**src/rtl/branch_redirect_ctrl.sv**
```systemverilog
// PC-update and redirect stage. Owns the architectural fetch PC, picks the
// next PC from a taken EX branch, an ID jump, a stall hold or PC+4, raises
// the same-cycle IF/ID and ID/EX flushes, and keeps saturating branch
// statistics for the debug bus.
module branch_redirect_ctrl #(
  parameter logic [31:0] RESET_PC = 32'h0000_0000,
  parameter int          CNT_W    = 16
) (
  input  logic             clk_i,
  input  logic             rst_i,
  input  logic             stall_i,
  input  logic             br_valid_i,
  input  logic             taken_i,
  input  logic [31:0]      br_target_i,
  input  logic             jmp_valid_i,
  input  logic [31:0]      jmp_target_i,
  output logic [31:0]      pc_o,
  output logic [31:0]      pc_plus4_o,
  output logic             fetch_valid_o,
  output logic             flush_ifid_o,
  output logic             flush_idex_o,
  output logic [CNT_W-1:0] br_cnt_o,
  output logic [CNT_W-1:0] taken_cnt_o
);

  // BOOT covers the single instruction-memory read-latency cycle after reset.
  typedef enum logic [0:0] {
    BOOT = 1'b0,
    RUN  = 1'b1
  } state_t;

  state_t           state_p1;
  logic             vld_p1;
  logic [31:0]      pc_p1;
  logic [CNT_W-1:0] br_cnt_p1;
  logic [CNT_W-1:0] taken_cnt_p1;

  logic             run;
  logic             br_take;
  logic             jmp_take;
  logic [31:0]      pc_seq;
  logic [31:0]      pc_next;

  // Counters stick at all-ones instead of wrapping.
  function automatic logic [CNT_W-1:0] sat_inc(input logic [CNT_W-1:0] v);
    logic [CNT_W-1:0] r;
    if (&v) r = v;
    else    r = v + {{(CNT_W-1){1'b0}}, 1'b1};
    return r;
  endfunction

  // Fetch addresses are word aligned; low target bits are dropped.
  function automatic logic [31:0] align_word(input logic [31:0] a);
    return {a[31:2], 2'b00};
  endfunction

  assign run = (state_p1 == RUN);

  // A taken EX branch beats everything; a jump only redirects when ID is
  // not frozen and is not itself on the wrong path behind that branch.
  assign br_take  = run & br_valid_i & taken_i;
  assign jmp_take = run & jmp_valid_i & ~stall_i & ~br_take;

  // Sequential successor wraps modulo 2^32 with no indication.
  assign pc_seq = pc_p1 + 32'd4;

  // Next-PC selection in priority order: branch, stall hold, jump, PC+4.
  always_comb begin
    pc_next = pc_seq;
    if (!run)          pc_next = pc_p1;
    else if (br_take)  pc_next = align_word(br_target_i);
    else if (stall_i)  pc_next = pc_p1;
    else if (jmp_take) pc_next = align_word(jmp_target_i);
  end

  // Boot sequencer: one BOOT cycle after reset, then RUN with fetch valid.
  always_ff @(posedge clk_i or posedge rst_i) begin
    if (rst_i) begin
      state_p1 <= BOOT;
      vld_p1   <= 1'b0;
    end else begin
      case (state_p1)
        BOOT: begin
          state_p1 <= RUN;
          vld_p1   <= 1'b1;
        end
        RUN: begin
          state_p1 <= RUN;
          vld_p1   <= 1'b1;
        end
        default: begin
          state_p1 <= BOOT;
          vld_p1   <= 1'b0;
        end
      endcase
    end
  end

  // Architectural PC register.
  always_ff @(posedge clk_i or posedge rst_i) begin
    if (rst_i) pc_p1 <= RESET_PC;
    else       pc_p1 <= pc_next;
  end

  // Branch statistics: counted in RUN only, regardless of stall.
  always_ff @(posedge clk_i or posedge rst_i) begin
    if (rst_i) begin
      br_cnt_p1    <= '0;
      taken_cnt_p1 <= '0;
    end else begin
      if (run && br_valid_i) br_cnt_p1    <= sat_inc(br_cnt_p1);
      if (br_take)           taken_cnt_p1 <= sat_inc(taken_cnt_p1);
    end
  end

  assign pc_o          = pc_p1;
  assign pc_plus4_o    = pc_seq;
  assign fetch_valid_o = vld_p1;
  // The ID/EX flush also squashes any jump sitting in ID behind the branch.
  assign flush_ifid_o  = br_take | jmp_take;
  assign flush_idex_o  = br_take;
  assign br_cnt_o      = br_cnt_p1;
  assign taken_cnt_o   = taken_cnt_p1;

endmodule

```
**config.mk**
```make
export PLATFORM = ihp-sg13g2
export DESIGN_NAME = branch_redirect_ctrl
export DESIGN_NICKNAME = d
export VERILOG_FILES = /design/src/rtl/branch_redirect_ctrl.sv
export SDC_FILE = /design/constraint.sdc
export NUM_CORES = 1
export LEC_CHECK = 0
export ABC_AREA = 1
export BUFFER_PORTS_ARGS = -buffer_cell sg13g2_buf_2
export CAP_MARGIN = 25
export CORE_ASPECT_RATIO = 0.7
export CORE_MARGIN = 30
export CORE_UTILIZATION = 45
export CTS_CLUSTER_SIZE = 8
export DETAILED_ROUTE_END_ITERATION = 10
export PLACE_DENSITY = 0.83
export SETUP_SLACK_MARGIN = 0.4
export SYNTH_ARGS = -nofsm -noshare
export SYNTH_HDL_FRONTEND = slang
export SYNTH_SLANG_ARGS = --single-unit
```
**constraint.sdc**
```tcl
create_clock -name clk_i -period 2.8 [get_ports clk_i]
set_clock_uncertainty 0.1 [all_clocks]
set_input_delay 0.56 -clock clk_i [delete_from_list [all_inputs] [get_ports clk_i]]
set_output_delay 0.56 -clock clk_i [all_outputs]
set_load 0.005 [all_outputs]
```
==> results of run 1 <==
## timing repair
| item | 4_1_cts | 5_1_grt |
|---|---|---|
| endpoints found under the hold margin | 0 | 0 |
| setup buffers | 25 | 23 |
| resized for setup | 13 | 16 |
| pin swaps | 13 | 16 |
| cloned | 0 | 0 |
| endpoints found under the setup margin | 20 | 29 |
## placed cells by master, fill, tap and decap left out, types with 2 or more instances in the layout
cell	count
tielo	4
dfrbpq_2	4
buf_8	2
a22oi_1	7
a21o_1	14
inv_1	63
xnor2_1	25
dfrbpq_1	59
nand2_1	44
nor2b_2	3
nand2_2	2
nor2b_1	9
buf_2	174
nand3_1	12
buf_16	16
nand4_1	9
nor3_1	16
a21oi_1	30
buf_1	71
xor2_1	10
o21ai_1	51
nor3_2	8
nor2_2	5
a221oi_1	5
nor2_1	38
nand2b_1	3
and2_1	3
inv_2	4
## metrics by stage
step           cells  TNS, ns  area, sq um
2_1_floorplan    453        0         6540
3_3_place_gp     631        0         8120
3_5_place_dp     631   -0.131         8120
4_1_cts          674    -2.02         9130
5_1_grt          697    -3.83         9340
6_report         697    -1.93         9340
## metal layers
layer	vias up	routed length, um	GRT usage
Metal3	182	8230	0.117
Metal2	1912	11500	0.210
Metal4	0	1360	0.00587
Metal5	-	0	0
Metal1	2017	-	-
## power by group through the flow
stage | Sequential, mW | Combinational, mW | Clock [mW]
detailed placement | 1.58 | 0.692 | 0
CTS | 1.57 | 0.720 | 1.19
finish | 1.58 | 0.751 | 1.19
floorplan | 1.56 | 0.300 | 0
global placement | 1.57 | 0.676 | 0
global route | 1.60 | 0.824 | 1.23
## logic make-up (layout without fill, tap and decap cells)
group           after synthesis  in the layout  share of synthesized area
compound gates              107            107                      0.163
xor+xnor                     35             35                     0.0780
buf+inv                      87            331                     0.0799
flops                        63             63                      0.474
other cells                   2              5                    0.00223
simple gates                156            156                      0.204
## sequential cells by signal (all words and copies together), names as in the netlist
register / flops
taken_cnt_o: 16
pc_o: 30
fetch_valid_o: 1
br_cnt_o: 16
## how the worst max path moves through the flow
stage	start	endpoint	slack [ns]	cells after the start
finish	pc_o[4]	pc_plus4_o[23]	-0.23	19
global route	pc_o[5]	pc_o[27]	-0.40	27
CTS	pc_o[3]	pc_plus4_o[29]	-0.29	15
detailed placement	pc_o[4]	pc_plus4_o[30]	-0.06	14
global placement	pc_o[4]	pc_plus4_o[30]	0.07	13
floorplan	pc_o[3]	pc_plus4_o[30]	0.1	13
## Yosys cell counts (all sizes together)
cell / instances
nand2b: 3
nor2b: 12
tiehi: 1
tielo: 1
and4: 1
nand2: 46
a21oi: 30
buf: 20
a221oi: 5
nand3: 12
o21ai: 51
xor2: 10
nor2: 43
a22oi: 7
nor4: 2
nand4: 9
a21o: 14
dfrbpq: 63
and3: 1
inv: 67
and2: 3
xnor2: 25
nor3: 24
## cell type report
class,count,area (sq um)
Multi-Input combinational cell,298,2960
Inverter,67,377
Fill cell,710,4770
Clock inverter,1,5.44
Clock buffer,17,749
Tie cell,5,36.3
Sequential cell,63,3090
Timing Repair Buffer,246,2120
==> results.py, run 1 <==
metrics = {
    "outcome": {
        "run_status": "finished with violations",
        "failed_checks": "max-fanout violations, negative setup slack",
    },
    "power_and_ir_drop": {
        "finalPower_mw": 3.51,
        "leakagePower_nw": 368,
        "vdd_drop_max_uv": 4140,
        "p_sw_frac": 0.241,
        "seqPwrFrac": 0.449,
        "p_switching_mw": 0.848,
        "p_per_area_nw_per_um2": 376,
        "combPwrFrac": 0.214,
        "p_int_mw": 2.67,
        "p_clk_frac": 0.338,
    },
    "setup_path": {
        "cpMostUsedCell": "buf_1",
        "rr_worst_depth": 27,
        "worstSetupPathType": "reg -> out",
        "crit_buf_inv": 11,
        "cpMaxStageDelayCell": "dfrbpq_2",
        "cp_top_family": "simple AND/OR/NAND/NOR gates",
        "max_stage_delay_ns": 0.20,
        "critPathCaptureType": "output pin",
        "cp_max_fo": 3,
        "path_cells": "inv_4 -> nor3_2 -> nand4_1 -> nor3_2 -> nand4_1 -> nor3_2 -> nand4_1 -> buf_2 -> nor3_2 -> buf_1 -> buf_1 -> buf_1 -> buf_1 -> buf_1 -> buf_1 -> buf_1 -> buf_2 -> xnor2_1 -> buf_2",
        "required_ns": 2.14,
        "reg2reg_from": "pc_o[4]",
        "rrSetupSlack_ns": -0.18,
        "startpoint_type": "flip-flop",
        "worstPathArrival_ns": 2.37,
        "reg2reg_to": "pc_o[27]",
    },
    "route": {
        "num_vias": 4111,
        "routed_via_density": 5.90,
        "ant_nets": 0,
        "wire_per_inst_um": 30.3,
        "routed_wl_mm": 21.1,
        "drtIter0Drc": 306,
        "drc": 0,
        "drt-pass1-iter-count": 4,
    },
    "sta": {
        "min_period_over_period": 1.08,
        "setup_viol": 11,
        "max_slew_margin": 0.889,
        "tightest_slew_ns": 0.278,
        "min_period_ns": 3.03,
        "fin_ws_ns": -0.228,
        "max_freq_ghz": 0.330,
        "drv_slew": 0,
        "hold_viol_final": 0,
        "whs_ns": 0.189,
        "drv_fanout": 1,
        "rsz0062_at_grt": "true",
    },
    "job": {
        "maxCapViolations": 0,
    },
    "placement": {
        "gp_congestion": 0.572,
        "portBuffers": 160,
        "post-place-ws_ns": -0.0602,
        "dp_hpwl_mm": 16.4,
    },
    "grt": {
        "grt_usage": 0.0805,
        "grt_max_degree": 17,
        "antenna_found_initial": 0,
        "grt-ovfl-total": 0,
        "grt_pass1_vias": 4035,
        "grt_pass1_wl_mm": 29.4,
    },
    "synth": {
        "avgSynthCellArea_sq_um": 14.5,
        "netlist_instances": 450,
        "yosysSeqAreaShare": 0.474,
        "yosysWarnings": 1,
        "ys_seq_elements": 63,
        "synth_area_leaders": "dfrbpq_1 (47%), o21ai_1 (7.1%), xnor2_1 (5.6%)",
        "synth.largest_area_cell": "dfrbpq_1",
        "synth_top_area_share": 0.474,
        "yosysUniqueCellTypes": 28,
        "syn_area_sq_um": 6520,
    },
    "clocking": {
        "holdBufCountCts": 0,
        "cts_tree": "built",
        "cts_root_buf": "buf_8",
        "clock-sinks": 63,
        "path_clk_slew_ns": 0.03,
        "clkLatencyLatePin_ns": 0.29,
        "clockBufferDepth": 2,
        "h-tree-depth": 4,
        "cts_inserted_buffers": 17,
    },
    "layout": {
        "antenna_cells": 0,
        "drive_above_1_share": 0.316,
        "finish.utilization": 0.662,
        "area_growth_pct": 43.3,
        "nets": 768,
    },
    "worst_hold_path": {
        "min_path_type": "reg -> reg",
        "min_from": "taken_cnt_o[9]",
        "min_path_cells": 1,
        "holdPathEnd": "taken_cnt_o[9]",
    },
    "die": {
        "taps": 0,
        "io_pins": 169,
        "coreArea_sq_um": 14100,
        "die_area_sq_um": 32800,
        "rows": 26,
        "die_h_um": 161,
        "die_w_um": 204,
        "start_util": 0.462,
    },
}
Note: power is estimated with default switching activity, not from simulation.
==> run 2: changes to the inputs <==
- ABC_AREA: 1 -> 0
- CTS_CLUSTER_DIAMETER: not set -> 100
- PLACE_DENSITY: 0.83 -> 0.81
- REMOVE_ABC_BUFFERS: not set -> 1
==> results.py, run 2 <==
metrics = {
    "sta": {
        "max_slew_margin": 0.859,
        "min_period_ns": 2.36,
        "min_period_over_period": 0.842,
        "max_freq_ghz": 0.424,
        "setup_viol": 0,
        "drv_slew": 0,
        "drv_fanout": 1,
        "hold_viol_final": 0,
        "tightest_slew_ns": 0.354,
        "setup_tns_ns": 0,
        "rsz0062_at_grt": "true",
    },
    "die": {
        "die_w_um": 215,
        "rows": 28,
        "die_area_sq_um": 36300,
        "die_h_um": 169,
        "io_pins": 169,
        "start_util": 0.463,
        "coreArea_sq_um": 16400,
        "taps": 0,
    },
    "synth": {
        "synth.largest_area_cell": "dfrbpq_1",
        "yosysWarnings": 1,
        "netlist_instances": 503,
        "yosysMostFrequentCell": "dfrbpq_1",
        "synth_area_leaders": "dfrbpq_1 (41%), xnor2_1 (6.5%), a21oi_1 (3.8%)",
        "yosysSeqAreaShare": 0.406,
        "synth_commonest_cells": "dfrbpq_1 (63), nand2_1 (40), xnor2_1 (34)",
        "avgSynthCellArea_sq_um": 15.1,
        "syn_area_sq_um": 7600,
        "ys_seq_elements": 63,
        "yosys_most_used_dff": "dfrbpq_1",
        "yosysUniqueCellTypes": 36,
        "synth_top_area_share": 0.406,
    },
    "worst_hold_path": {
        "min_path_cells": 1,
        "holdPathEnd": "br_cnt_o[3]",
        "min_from": "br_cnt_o[3]",
        "min_path_type": "reg -> reg",
    },
    "clocking": {
        "holdBufCountCts": 0,
        "cts_root_buf": "buf_8",
        "clkLatencyLatePin_ns": 0.29,
        "cts_tree": "built",
        "path_clk_slew_ns": 0.03,
        "clock-sinks": 63,
        "h-tree-depth": 4,
        "clockBufferDepth": 2,
        "cts_inserted_buffers": 17,
    },
    "grt": {
        "grt_usage": 0.0771,
        "grt_pass1_wl_mm": 31.0,
        "antenna_found_initial": 0,
        "grt_pass1_vias": 4210,
        "grt-ovfl-total": 0,
        "grt_max_degree": 17,
    },
    "setup_path": {
        "reg2reg_from": "pc_o[7]",
        "rr_worst_depth": 6,
        "path_cells": "buf_1 -> and4_1 -> nand4_1 -> nor4_1 -> xor2_1 -> buf_2",
        "worstSetupPathType": "reg -> out",
        "rrSetupSlack_ns": 1.11,
        "reg2reg_to": "pc_o[24]",
        "cp_max_fo": 5,
        "critPathCaptureType": "output pin",
        "max_stage_delay_ns": 0.29,
        "startpoint_type": "flip-flop",
        "cpMaxStageDelayCell": "nor4_1",
        "worstPathArrival_ns": 1.70,
        "required_ns": 2.14,
    },
    "layout": {
        "area_growth_pct": 28.1,
        "nets": 765,
        "nFillCells": 898,
        "largest_register_ffs": 30,
        "final_cell_mix": "buf_2 (164), dfrbpq_1 (63), buf_1 (47)",
        "drive_above_1_share": 0.274,
        "finish.utilization": 0.593,
        "final_common_cell": "buf_2",
        "antenna_cells": 0,
    },
    "job": {
        "maxCapViolations": 0,
    },
    "route": {
        "routed-wl-metal4_um": 920,
        "wire_per_inst_um": 31.1,
        "drt-metal2-wl_mm": 11.2,
        "ant_nets": 0,
        "drc": 0,
        "dr_wl_metal3_mm": 9.40,
        "routed_wl_mm": 21.6,
        "routed_via_density": 6.09,
        "drtIter0Drc": 252,
        "num_vias": 4224,
        "drt-pass1-iter-count": 5,
    },
    "power_and_ir_drop": {
        "vdd_drop_max_uv": 4570,
        "leakagePower_nw": 483,
        "p_per_area_nw_per_um2": 337,
        "finalPower_mw": 3.28,
    },
    "placement": {
        "portBuffers": 160,
        "gp_congestion": 0.572,
        "dp_hpwl_mm": 17.8,
    },
    "outcome": {
        "run_status": "finished with violations",
        "failed_checks": "max-fanout violations",
    },
}
==> run 2: critical path: cells and delay by family, from the launching register on <==
kind / cells / cell delay (ns)
xor gates and xnor gates: 1 / 0.17
buffers and inverters: 2 / 0.26
and+or+nand+nor: 3 / 0.75
DFF: 1 / 0.23
==> run 2: routing by layer <==
layer | share of wire | up-vias | track usage
Metal5 | 0.00056 | - | 0
Metal4 | 0.043 | 2 | 0.00168
Metal3 | 0.44 | 146 | 0.122
Metal2 | 0.52 | 1914 | 0.192
Metal1 | - | 2162 | -
==> run 2: final cells by class <==
class | count | area, sq um | area share
clock buffers | 17 | 749 | 0.0770
clock inverters | 1 | 5.44 | 0.000559
inverters | 29 | 163 | 0.0168
multi-input cells | 368 | 3860 | 0.397
flip-flops and latches | 63 | 3090 | 0.317
tie cells | 5 | 36.3 | 0.00373
repair buffers | 211 | 1830 | 0.188
==> run 2: how the worst max path moves through the flow <==
stage	cells past startpoint	endpoint	start
floorplan	6	pc_o[24]	taken_i
global placement	6	pc_plus4_o[17]	pc_o[6]
detailed placement	6	pc_plus4_o[17]	pc_o[7]
CTS	6	pc_plus4_o[17]	pc_o[7]
global route	6	pc_plus4_o[29]	pc_o[15]
finish	6	pc_plus4_o[29]	pc_o[15]
==> run 2: where the power goes <==
group          internal (mW)  switching (mW)
combinational          0.283           0.268
clock                  0.854           0.334
sequential              1.41           0.126
==> run 2: logic make-up (layout without fill, tap and decap cells) <==
logic type	Yosys count	count (layout)	synth area share
other	2	5	0.00191
and+or+nand+nor	209	209	0.255
xor gates and xnor gates	49	49	0.0936
buffers and inverters	70	258	0.0841
DFF	63	63	0.406
muxes	11	11	0.0263
AOI/OAI and AO/OA	99	99	0.133
==> run 2: what timing repair did <==
action                                  CTS  global route
gates cloned                              0             0
gates resized for setup                   1             3
setup buffers                             0             7
endpoints found under the setup margin    2            12
pin swaps                                 0             5
==> run 2: per-stage QoR <==
| stage | area, sq um | hold WS (ns) | instances | setup slack (ns) |
|---|---|---|---|---|
| floorplan | 7150 | 0.172 | 465 | 0.544 |
| global placement | 8920 | 0.180 | 669 | 0.706 |
| detailed placement | 8920 | 0.182 | 669 | 0.707 |
| CTS | 9670 | 0.194 | 687 | 0.410 |
| global route | 9730 | 0.206 | 694 | 0.375 |
| finish | 9730 | 0.195 | 694 | 0.443 |
==> run 3: changes to the inputs <==
- PLACE_DENSITY: 0.81 -> 0.84
- clock period: 2.8 -> 2.1 ns (I/O delays scaled with it)
==> results.py, run 3 (same netlist as run 2, synthesis figures left out) <==
metrics = {
    "sta": {
        "max_freq_ghz": 0.518,
        "rsz0062_at_grt": "true",
        "fin_ws_ns": 0.170,
        "max_slew_margin": 0.835,
        "hold_viol_final": 0,
        "min_period_ns": 1.93,
        "setup_viol": 0,
        "setup_tns_ns": 0,
        "tightest_slew_ns": 0.414,
        "drv_fanout": 1,
        "min_period_over_period": 0.919,
        "drv_slew": 0,
    },
    "worst_hold_path": {
        "min_path_type": "reg -> reg",
        "min_from": "br_cnt_o[7]",
        "min_path_cells": 1,
        "holdPathEnd": "br_cnt_o[7]",
    },
    "clocking": {
        "clock-sinks": 63,
        "clockBufferDepth": 2,
        "clkLatencyLatePin_ns": 0.29,
        "cts_root_buf": "buf_8",
        "cts_inserted_buffers": 17,
        "h-tree-depth": 4,
        "cts_tree": "built",
        "path_clk_slew_ns": 0.03,
    },
    "placement": {
        "post_dp_cell_area_sq_um": 8960,
        "gp_congestion": 0.600,
        "post-place-ws_ns": 0.130,
        "portBuffers": 160,
        "dp.cells": 675,
        "dp_hpwl_mm": 18.2,
    },
    "layout": {
        "nets": 850,
        "drive_above_1_share": 0.309,
        "largest_register_ffs": 30,
        "instances_no_fill": 779,
        "antenna_cells": 0,
        "final_cell_mix": "buf_2 (168), buf_1 (115), dfrbpq_1 (48)",
        "area_growth_pct": 40.1,
        "nFillCells": 804,
        "final_common_cell": "buf_2",
        "stdcell_area_sq_um": 10600,
    },
    "route": {
        "num_vias": 4656,
        "routed_via_density": 5.98,
        "drt-metal2-wl_mm": 12.7,
        "drtIter0Drc": 292,
        "wire_per_inst_um": 31.3,
        "routed-wl-metal4_mm": 1.16,
        "dr_wl_metal3_mm": 10.5,
        "routed_wl_mm": 24.4,
        "ant_nets": 0,
        "drc": 0,
        "drt-pass1-iter-count": 4,
    },
    "power_and_ir_drop": {
        "p_per_area_nw_per_um2": 424,
        "vdd_drop_max_uv": 7860,
        "finalPower_mw": 4.52,
        "leakagePower_nw": 445,
    },
    "die": {
        "die_area_sq_um": 36300,
        "rows": 28,
        "die_h_um": 169,
        "start_util": 0.463,
        "die_w_um": 215,
        "coreArea_sq_um": 16400,
        "taps": 0,
        "io_pins": 169,
    },
    "setup_path": {
        "worstPathArrival_ns": 1.41,
        "rrSetupSlack_ns": 0.27,
        "cp_max_fo": 5,
        "reg2reg_from": "pc_o[3]",
        "required_ns": 1.58,
        "critPathCaptureType": "output pin",
        "rr_worst_depth": 16,
        "critPathLaunch": "pc_o[23]",
        "reg2reg_to": "pc_o[9]",
        "worstSetupPathType": "reg -> out",
        "startpoint_type": "flip-flop",
    },
    "grt": {
        "grt_pass1_wl_mm": 35.1,
        "grt_pass1_vias": 4712,
        "grt_max_degree": 17,
        "grt-ovfl-total": 0,
        "grt_usage": 0.0870,
        "antenna_found_initial": 0,
    },
    "outcome": {
        "run_status": "finished with violations",
        "failed_checks": "max-fanout violations",
    },
    "job": {
        "maxCapViolations": 0,
    },
}
## run 3: changes by cell type in the layout (fill, tap and decap cells not counted), sizes merged
cell / change
buf: +85
## run 3: report_power, final
group	internal, mW	switching [mW]
Sequential	1.90	0.137
Combinational	0.438	0.446
Clock	1.14	0.457
Total	3.48	1.04
## run 3: per-stage QoR
stage,hold slack [ns],utilization
2_1_floorplan,0.172,-
3_3_place_gp,0.178,0.546
3_5_place_dp,0.181,0.546
4_1_cts,0.193,0.634
5_1_grt,0.193,0.649
6_report,0.194,0.649
## run 3: worst max-delay path by stage
stage               slack, ns              to  cells after the start
detailed placement       0.13  pc_plus4_o[28]                      6
global placement         0.22  pc_plus4_o[28]                      6
floorplan               -0.02        pc_o[24]                      6
finish                   0.17  pc_plus4_o[29]                      6
global route             0.09  pc_plus4_o[31]                      8
CTS                      0.19  pc_plus4_o[30]                      7
## run 3: layout make-up
cell class              count  area, sq um  share of cell area
clock buffers              17          749              0.0704
clock inverters             1         5.44            0.000511
inverters                  29          165              0.0155
multi-input cells         368         3960               0.372
flip-flops and latches     63         3110               0.292
tie cells                   5         36.3             0.00341
repair buffers            296         2620               0.246
## run 3: per-layer routing
layer,vias to the layer above,part of all wire,GRT usage
Metal1,2334,-,-
Metal2,2158,0.52,0.219
Metal3,162,0.43,0.135
Metal4,2,0.047,0.00313
Metal5,-,0.00045,0
## run 3: repair_timing
action,4_1_cts,5_1_grt
gates resized for setup,57,13
setup endpoints to repair,27,29
setup buffers,62,24
pin swaps,24,23
hold buffers,0,0
gates cloned,0,0
## run 3: worst max-delay path, cell delays in order, from the launching register on
cell      delay (ns)
dfrbpq_2        0.22
nand4_1         0.18
buf_4           0.12
or2_1           0.16
nor4_2          0.20
xor2_1          0.15
buf_2           0.10
